File: src/rtl/priority_encoder_8_3_seq.sv
// Sequential 8:3 priority encoder: collects request pulses into a pending register
// and presents the highest-numbered pending line as an index over valid/ready.
module priority_encoder_8_3_seq #(
  parameter int N  = 8,
  parameter int IW = 3
) (
  input  logic          clk,
  input  logic          rst_n,
  input  logic [N-1:0]  req_in,
  input  logic          clr,
  output logic          out_valid,
  input  logic          out_ready,
  output logic [IW-1:0] out_idx,
  output logic [N-1:0]  pending,
  output logic [IW:0]   pend_cnt,
  output logic          dropped
);

  typedef enum logic {IDLE = 1'b0, PRESENT = 1'b1} state_t;

  state_t        state;
  logic          fire;
  logic [N-1:0]  acc_mask;
  logic [N-1:0]  p;
  logic [IW-1:0] p_idx;
  logic [IW:0]   p_cnt;

  // The state register is the valid flag, so out_valid is still a flop output.
  assign out_valid = (state == PRESENT);
  assign fire      = out_valid & out_ready;

  // NOTE: every always_comb output gets a default first so no latch is inferred.
  always_comb begin
    acc_mask = '0;
    if (fire) acc_mask[out_idx] = 1'b1;
    p = (pending & ~acc_mask) | req_in;
  end

  // Ascending scan: the last set bit seen is the highest, which is the winner.
  always_comb begin
    p_idx = '0;
    p_cnt = '0;
    for (int k = 0; k < N; k++) begin
      if (p[k]) begin
        p_idx = IW'(k);
        p_cnt = p_cnt + 1'b1;
      end
    end
  end

  // NOTE: sequential state uses non-blocking assignments so all flops update together.
  always_ff @(posedge clk or negedge rst_n) begin
    if (!rst_n) begin
      state    <= IDLE;
      out_idx  <= '0;
      pending  <= '0;
      pend_cnt <= '0;
      dropped  <= 1'b0;
    end else if (clr) begin
      // out_idx is left alone: it is don't-care while out_valid is low.
      state    <= IDLE;
      pending  <= '0;
      pend_cnt <= '0;
      dropped  <= 1'b0;
    end else begin
      pending  <= p;
      pend_cnt <= p_cnt;
      dropped  <= |(req_in & pending & ~acc_mask);
      case (state)
        IDLE: begin
          if (p != '0) begin
            out_idx <= p_idx;
            state   <= PRESENT;
          end
        end
        PRESENT: begin
          // Without a handshake the presented index is held; no preemption.
          if (fire) begin
            if (p != '0) out_idx <= p_idx;
            else         state   <= IDLE;
          end
        end
        default: state <= IDLE;
      endcase
    end
  end

endmodule
File: config.mk
export PLATFORM = asap7
export DESIGN_NAME = priority_encoder_8_3_seq
export DESIGN_NICKNAME = d
export VERILOG_FILES = /design/src/rtl/priority_encoder_8_3_seq.sv
export SDC_FILE = /design/constraint.sdc
export NUM_CORES = 1
export LEC_CHECK = 0
export BUFFER_PORTS_ARGS = -buffer_cell BUFx4_ASAP7_75t_R
export CAP_MARGIN = 20
export CORE_UTILIZATION = 25
export CORNER = WC
export CTS_BUF_LIST = BUFx16f_ASAP7_75t_R
export DETAILED_ROUTE_END_ITERATION = 8
export PLACE_DENSITY = 0.51
export SYNTH_ARGS = -nofsm -noshare
export SYNTH_HDL_FRONTEND = slang
export SYNTH_SLANG_ARGS = --single-unit
File: constraint.sdc
# times in ps, capacitances in fF
create_clock -name clk -period 1350 [get_ports clk]
set_clock_uncertainty 5 [all_clocks]
set_input_delay 202.5 -clock clk [delete_from_list [all_inputs] [get_ports clk]]
set_output_delay 202.5 -clock clk [all_outputs]
set_load 5 [all_outputs]
==> results of run 1 <==
==> through the flow <==
stage	total power (W)	setup WS, ps	util [%]	instances	instance area [um2]
floorplan	0.00002720	647.4	-	150	18.98
global placement	0.00003139	585.2	31.99	234	22.70
detailed placement	0.00003134	581.1	31.99	234	22.70
CTS	0.00004836	632.2	33.43	238	23.72
global route	0.00004949	612.8	33.43	238	23.72
finish	0.00004794	632.5	33.43	238	23.72
==> registers in the layout, summed over array words and instances (netlist names) <==
| name | cells |
|---|---|
| pend_cnt | 4 |
| out_idx | 3 |
| dropped | 1 |
| out_valid | 1 |
| pending | 8 |
==> final cells by class <==
class	instances	area [um2]	share of cell area, %
Inverter	24	1.283	5.409
Multi-Input combinational cell	86	9.564	40.32
Sequential cell	17	6.444	27.17
Clock inverter	1	0.05832	0.2459
Tap cell	62	1.808	7.621
Clock buffer	3	0.9623	4.057
Timing Repair Buffer	28	2.858	12.05
Tie cell	17	0.7436	3.135
==> cells in the mapped netlist, drive strengths merged (3+ instances only) <==
cell,number,area (um2)
XNOR2,4,0.6707
AND2,15,1.371
OR3,5,0.4520
DFFASRHQN,17,6.444
XOR2,4,0.6707
MAJ,3,0.3937
OA21,9,0.9185
AO21,8,0.7290
BUF,6,0.9477
NOR2,6,0.5249
INV,24,1.283
OR5,4,0.4957
OR2,3,0.2624
NAND2,5,0.4374
==> path summary, 6_finish.rpt <==
check / startpoint / endpoint / slack [ps] / cells after the start
max reg2reg: out_valid$_DFF_PN0_ / pend_cnt[2]$_DFF_PN0_ / 658 / 11
max in group asynchronous: rst_n / pend_cnt[1]$_DFF_PN0_ / 1161 / 1
max: out_ready / pend_cnt[2]$_DFF_PN0_ / 632 / 11
min reg2reg: pending[2]$_DFF_PN0_ / pending[2]$_DFF_PN0_ / 137 / 2
min in group asynchronous: rst_n / dropped$_DFF_PN0_ / 158 / 1
min: pending[2]$_DFF_PN0_ / pending[2]$_DFF_PN0_ / 137 / 2
==> power groups by stage <==
stage / clock network, W / registers [W] / logic (W)
floorplan: 0 / 0.0000119 / 0.0000153
global placement: 0 / 0.0000126 / 0.0000188
detailed placement: 0 / 0.0000126 / 0.0000187
CTS: 0.0000171 / 0.0000125 / 0.0000188
global route: 0.0000174 / 0.0000126 / 0.0000195
finish: 0.0000170 / 0.0000124 / 0.0000185
==> per-layer routing <==
metal  vias up  global-route usage (%)  share of wire (%)  routed length (um)
M1         503                       -                  -                   -
M2         731                   9.445                 41                 153
M3          58                   8.046                 45                 170
M4          24                  0.8762                6.4                  24
M5           0                   2.432                6.9                  26
M6           0                       0                  0                   0
M7           -                       0                  0                   0
==> tightest hold or removal path, cell delays in order (launching register included) <==
cell and delay (ps):
DFFASRHQNx1 98, OAI21x1 32, AND2x2 33
==> kinds of logic (layout without fill, tap and decap cells) <==
family / Yosys count / after routing
simple gates: 45 / 45
buf+inv: 30 / 56
compound gates: 29 / 29
flops: 17 / 17
xor+xnor: 8 / 8
fa+ha+maj: 4 / 4
other cells: 1 / 17
==> run metrics, run 1 <==
status completed; Final Max Slew Viols 0; diodes inserted 0; Hold Fails Final Rpt 0; CP required 1362 ps; Initial Utilization 25.76%; sequential share of the synthesized area 35.25%; initial DRC count 34; Switching Share 31.51%; Yosys cell types 41; max_slew headroom 50.90%; most used cell along the critical path XNOR2x2; Final Critical Period 717.5 ps; Sink Count 17; Mapped Area 18.28 um2; CTS root buf BUFx16f; global placer's final weighted congestion 0.5364; wire per inst 1.576 um; Post-route DRC 0; largest stage delay on the critical path 77 ps; leakage power 241.3 nW; Crit Path Class in2reg; Max Freq 1394 MHz; Worst-path clk slew 14 ps; Core ar. 70.96 um2; CTS H-tree depth 1; number of fill cells 371; Area Overhead vs Synth 29.75%; XOR/XNOR share of the synthesized area 7.337%; crit end category register; leading cell type in the layout, fill and taps excluded BUFx4; hold crit path type reg2reg; post-synthesis compound-gate area fraction 17.38%; Buf+Inv Stages, Crit Path 2; synthesized flop and latch total 17; DRT Wirelength 375 um; Max FO, Critical Path 8; Post-Syn Instances 134; CTS-repair resized insts 0; largest net degree at the start of global routing 18; # nets final 190; Post-synth top flop DFFASRHQNx1; Max Cap Viol 0; most frequent cells in the layout 28 x BUFx4, 20 x INVx1, 17 x DFFASRHQNx1, 17 x TIEHIx1, 14 x AND2x2; critical-path cell list BUFx4 -> INVx1 -> OR5x1 -> AO21x2 -> XOR2x2 -> XNOR2x2 -> FAx1 -> XNOR2x2 -> XNOR2x1 -> AND3x1 -> OA21x2; Clk pwr share 35.4%; ratio of cells with drive above 1 in the final layout 45.45%; GR Util All Layers 4.248%; CTS tree built; Peak supply drop 0.7929 mV; Max Buffers Root-to-Sink 2; die extent in x 10.55 um; die height 10.55 um; Async S/R FF share, synth 100.0%; postcts setup bufs 0; I/O pin cnt 29; Die ar. 111.3 um2; Post-DP HPWL 303.4 um; CP max-delay cell OR5x1; post-route ant nets 0; I/O Buffers 28; Via Count 1316; Pwr Density 2021 nW/um2; Worst Tran Pin Value 157.1 ps; hold buffers post-CTS 0; simple-gate share of the synthesized area 24.32%; fraction of the mapped netlist area in adder cells 3.270%; Sw Pwr 0.00001510 W; Congestion Overflow GR 0; Core Rows 31; power share of the sequential group 26.0%; Synth Area per Inst 0.1364 um2; vias per cell 5.529; vias in the first global route 1283; crit-path leading delay family XOR/XNOR gates; Tcrit/Tclk final 53.15%; synth warn 1; First-pass DRT Iterations 4; RSZ-0062 raised after global routing false; clock latency on the worst-skew pair 49 ps; combinational fraction of design power 38.7%; WHS 137.1 ps; first-pass GRT wire length 599 um; # setup viols final 0; main combinational cell family by area after synthesis simple AND/OR/NAND/NOR gates; Int Pwr 0.00003259 W; critical path launch point type input port; number of buffers created by CTS 3; crit path DAT 730 ps; Setup TNS Final 0 ps
(Power assumes the default switching activity.)
==> run 2: changes to the inputs <==
==> constraint.sdc (replaced) <==
# times in ps, capacitances in fF
create_clock -name clk -period 750 [get_ports clk]
set_clock_uncertainty 5 [all_clocks]
set_input_delay 112.5 -clock clk [delete_from_list [all_inputs] [get_ports clk]]
set_output_delay 112.5 -clock clk [all_outputs]
set_load 5 [all_outputs]
==> run 2 against run 1 <==
Clock power is 78% higher. Utilization increased by 0.082 points. Flip-flop and latch count unchanged. Via count increased by 1.1%. Critical endpoint unchanged. Setup slack worse by 580 ps. Final cell count grew 0.42%. Global-route usage rose by 0.28 points.
==> run metrics, run 2 (same netlist as run 1, synthesis figures left out) <==
status completed; Max FO, Critical Path 8; Core ar. 70.96 um2; max_slew headroom 51.81%; First-pass DRT Iterations 4; CTS H-tree depth 1; crit end category register; first-pass GRT wire length 622 um; Initial Utilization 25.76%; power share of the sequential group 25.8%; leakage power 242.7 nW; Max Freq 1444 MHz; Final Max Slew Viols 0; largest stage delay on the critical path 147 ps; postcts setup bufs 0; critical path launch point type register; Buf+Inv Stages, Crit Path 1; Worst-path clk slew 14 ps; clock latency on the worst-skew pair 50 ps; Setup TNS Final 0 ps; number of buffers created by CTS 3; WHS 68.55 ps; Top reg by flops pending; Tcrit/Tclk final 92.35%; M2 Usage GRT 9.908%; biggest regs pending (8), pend_cnt (4), out_idx (3); R2R Path End pend_cnt[2]$_DFF_PN0_; M4 WL post-DR 21 um; Via Count 1331; reg2reg start out_valid$_DFF_PN0_; Post-route DRC 0; post-route ant nets 0; placed cells 235; Die ar. 111.3 um2; RSZ-0062 raised after global routing false; largest net degree at the start of global routing 18; max reg flops 8; Clk pwr share 35.2%; I/O Buffers 28; FF-to-FF setup slack 57 ps; combinational fraction of design power 38.9%; wire per inst 1.611 um; # setup viols final 0; CP max-delay cell DFFASRHQNx1; FF-to-FF path depth 11; initial DRC count 28; Pwr Density 3620 nW/um2; crit path DAT 705 ps; M3 GRT Util 8.775%; Sink Count 17; Post-DP HPWL 302 um; vias in the first global route 1286; critical-path cell list INVx8 -> AND5x2 -> OA21x2 -> XNOR2x1 -> XOR2x1 -> XNOR2x2 -> FAx1 -> XNOR2x2 -> XNOR2x1 -> AND3x1 -> OA21x2; Max Buffers Root-to-Sink 2; leading cell type in the layout, fill and taps excluded BUFx4; global placer's final weighted congestion 0.5267; CTS-repair resized insts 0; hold crit path type in2async; vias per cell 5.569; die height 10.55 um; Int Pwr 0.00005865 W; I/O pin cnt 29; Sw Pwr 0.00002719 W; hold buffers post-CTS 0; # nets final 191; Routed M3 length 184 um; diodes inserted 0; Final Critical Period 692.6 ps; most frequent cells in the layout 28 x BUFx4, 21 x INVx1, 17 x DFFASRHQNx1, 17 x TIEHIx1, 14 x AND2x2; Peak supply drop 0.8893 mV; CTS root buf BUFx16f; busiest grt layer M2; die extent in x 10.55 um; Area Overhead vs Synth 30.07%; Hold Fails Final Rpt 0; Switching Share 31.59%; Worst Tran Pin Value 154.2 ps; M4 Use GR 0.7667%; CTS tree built; Max Cap Viol 0; crit-path leading delay family XOR/XNOR gates; GR Util All Layers 4.524%; Congestion Overflow GR 0; CP required 762 ps; Worst setup startpoint out_valid$_DFF_PN0_; Layout Cells excl Fill 239; Crit Path Class reg2reg; ratio of cells with drive above 1 in the final layout 45.20%; DRT Wirelength 385 um; Core Rows 31; DRT M2 WL 153 um
run 2: changes by cell type in the layout (fill, tap and decap cells not counted), sizes merged:
cell and change:
BUF +1
run 2: layout make-up:
| type | instances | area (um2) |
|---|---|---|
| repair buffers | 29 | 2.931 |
| clock inverters | 1 | 0.04374 |
| well taps | 62 | 1.808 |
| clock buffers | 3 | 0.9623 |
| flip-flops and latches | 17 | 6.444 |
| tie cells | 17 | 0.7436 |
| fillers | 381 | 47.18 |
| inverters | 24 | 1.283 |
| multi-input cells | 86 | 9.564 |
run 2: power groups by stage:
stage / Clock [W] / Sequential [W] / Combinational [W]
2_1_floorplan: 0 / 0.0000215 / 0.0000274
3_3_place_gp: 0 / 0.0000225 / 0.0000338
3_5_place_dp: 0 / 0.0000225 / 0.0000337
4_1_cts: 0.0000305 / 0.0000223 / 0.0000338
5_1_grt: 0.0000314 / 0.0000225 / 0.0000351
6_report: 0.0000303 / 0.0000222 / 0.0000335
run 2: worst max path at each step:
stage,endpoint,cells past startpoint
after floorplan,pend_cnt[2]$_DFF_PN0_,12
after global placement,pend_cnt[2]$_DFF_PN0_,11
after detailed placement,pend_cnt[2]$_DFF_PN0_,11
after CTS,pend_cnt[2]$_DFF_PN0_,11
after global routing,pend_cnt[2]$_DFF_PN0_,11
final,pend_cnt[2]$_DFF_PN0_,11
run 2: stage by stage:
step	total power (W)	utilization, %	worst slack (ps)	cell area (um2)
2_1_floorplan	0.00004881	-	100.7	18.98
5_1_grt	0.00008899	33.51	39.61	23.78
3_5_place_dp	0.00005621	32.09	62.71	22.77
6_report	0.00008608	33.51	57.41	23.78
4_1_cts	0.00008657	33.51	59.94	23.78
3_3_place_gp	0.00005634	32.09	61.81	22.77
run 2: metal layers:
layer / share of wire (%) / vias to the layer above
M1: - / 504
M2: 40 / 731
M3: 48 / 69
M7: 0 / -
M4: 5.5 / 27
M6: 0 / 0
M5: 6.8 / 0
==> run 3: changes to the inputs <==
==> constraint.sdc (replaced) <==
# times in ps, capacitances in fF
create_clock -name clk -period 750 [get_ports clk]
set_clock_uncertainty 5 [all_clocks]
set_input_delay 150 -clock clk [delete_from_list [all_inputs] [get_ports clk]]
set_output_delay 150 -clock clk [all_outputs]
set_load 5 [all_outputs]
==> run 3 against run 2 <==
Non-clock buffer count grew 4. Worst hold slack gained 38 ps. Highest routed layer unchanged. Combinational power grew 2%. Sequential share of layout area shrank 0.34 points. First-iteration DRC count grew 71%. Power grew 0.66%.
==> run metrics, run 3 (same netlist as run 1, synthesis figures left out) <==
PnR Total Power 0.00008665 W; global placer's final weighted congestion 0.5139; Die ar. 111.3 um2; Pwr Density 3597 nW/um2; Hold Fails Final Rpt 0; Final Max Slew Viols 0; Peak supply drop 0.8335 mV; Congestion Overflow GR 0; Max Buffers Root-to-Sink 2; # nets final 195; largest net degree at the start of global routing 18; leading cell type in the layout, fill and taps excluded BUFx4; Top reg by flops pending; Worst Tran Pin Value 150.6 ps; most frequent cells in the layout 28 x BUFx4, 20 x INVx1, 17 x DFFASRHQNx1, 17 x TIEHIx1, 14 x AND2x2; hold crit path type in2async; crit end category register; CTS tree built; vias in the first global route 1297; postcts setup bufs 0; Core ar. 70.96 um2; wire per inst 1.642 um; ratio of cells with drive above 1 in the final layout 46.96%; Sink Count 17; biggest regs pending (8), pend_cnt (4), out_idx (3); Core Rows 31; leakage power 247.3 nW; max_slew headroom 52.94%; I/O pin cnt 29; First-pass DRT Iterations 3; DP Worst Slack 47.72 ps; Worst-path clk slew 14 ps; status completed; critical path launch point type register; Max FO, Critical Path 7; clock latency on the worst-skew pair 50 ps; Max Freq 1480 MHz; number of buffers created by CTS 3; vias per cell 5.506; post-route ant nets 0; WHS 106.3 ps; hold buffers post-CTS 0; initial DRC count 48; Post-route DRC 0; Initial Utilization 25.76%; die extent in x 10.55 um; Tcrit/Tclk final 90.12%; DRT Wirelength 399 um; Final Critical Period 675.9 ps; # setup viols final 0; Post-DP HPWL 308.4 um; GR Util All Layers 4.551%; Via Count 1338; crit path DAT 689 ps; die height 10.55 um; Area Overhead vs Synth 31.74%; Max Cap Viol 0; I/O Buffers 28; CTS root buf BUFx16f; max reg flops 8; diodes inserted 0; CTS-repair resized insts 0; CTS H-tree depth 1; first-pass GRT wire length 625 um; setup slack after layout 74.12 ps; Setup TNS Final 0 ps; Crit Path Class reg2reg; RSZ-0062 raised after global routing false; CP required 763 ps
[run 3: final cells by class]
class | instances | area (um2)
tap | 62 | 1.808
fill | 365 | 46.87
inverter | 24 | 1.283
tie | 17 | 0.7436
clock buffer | 3 | 0.9623
timing repair buffer | 33 | 3.222
clock inverter | 1 | 0.05832
multi-input combinational | 86 | 9.564
sequential | 17 | 6.444
[run 3: path summary, 6_finish.rpt]
| kind | cells past startpoint | slack, ps | from | end |
|---|---|---|---|---|
| max | 10 | 74 | out_valid$_DFF_PN0_ | pend_cnt[2]$_DFF_PN0_ |
| min | 1 | 106 | rst_n | pending[1]$_DFF_PN0_ |
| max reg2reg | 10 | 74 | out_valid$_DFF_PN0_ | pend_cnt[2]$_DFF_PN0_ |
| min reg2reg | 2 | 127 | out_idx[0]$_DFFE_PN0P_ | out_idx[0]$_DFFE_PN0P_ |
| max in group asynchronous | 1 | 616 | rst_n | pending[3]$_DFF_PN0_ |
| min in group clk | 2 | 121 | clr | out_valid$_DFF_PN0_ |
[run 3: layer usage]
layer | global-route usage [%] | wire length, um | part of all wire [%] | vias up
M1 | - | - | - | 513
M2 | 9.554 | 157 | 39 | 736
M3 | 8.971 | 197 | 49 | 63
M4 | 1.059 | 18 | 4.5 | 26
M5 | 2.660 | 24 | 6.0 | 0
M6 | 0 | 0 | 0 | 0
M7 | 0 | 0 | 0 | -
[run 3: stage by stage]
step | util, % | instances | instance area, um2
after floorplan | - | 150 | 18.98
after global placement | 32.50 | 239 | 23.07
after detailed placement | 32.50 | 239 | 23.07
after CTS | 33.94 | 243 | 24.09
after global routing | 33.94 | 243 | 24.09
final | 33.94 | 243 | 24.09
[run 3: critical path, stage by stage (launching register included)]
cell         delay [ps]
DFFASRHQNx1         121
BUFx2                61
OR5x1                84
AO21x2               54
XOR2x1               36
XNOR2x2              66
FAx1                 35
XNOR2x2              67
XNOR2x1              37
AND3x1               45
OA21x2               31
[run 3: power breakdown]
group	switching, W	leakage, nW	internal, W
Sequential	0.00000164	40.4	0.0000202
Combinational	0.0000172	185	0.0000169
Clock	0.00000857	21.9	0.0000219
Total	0.0000274	247	0.0000590
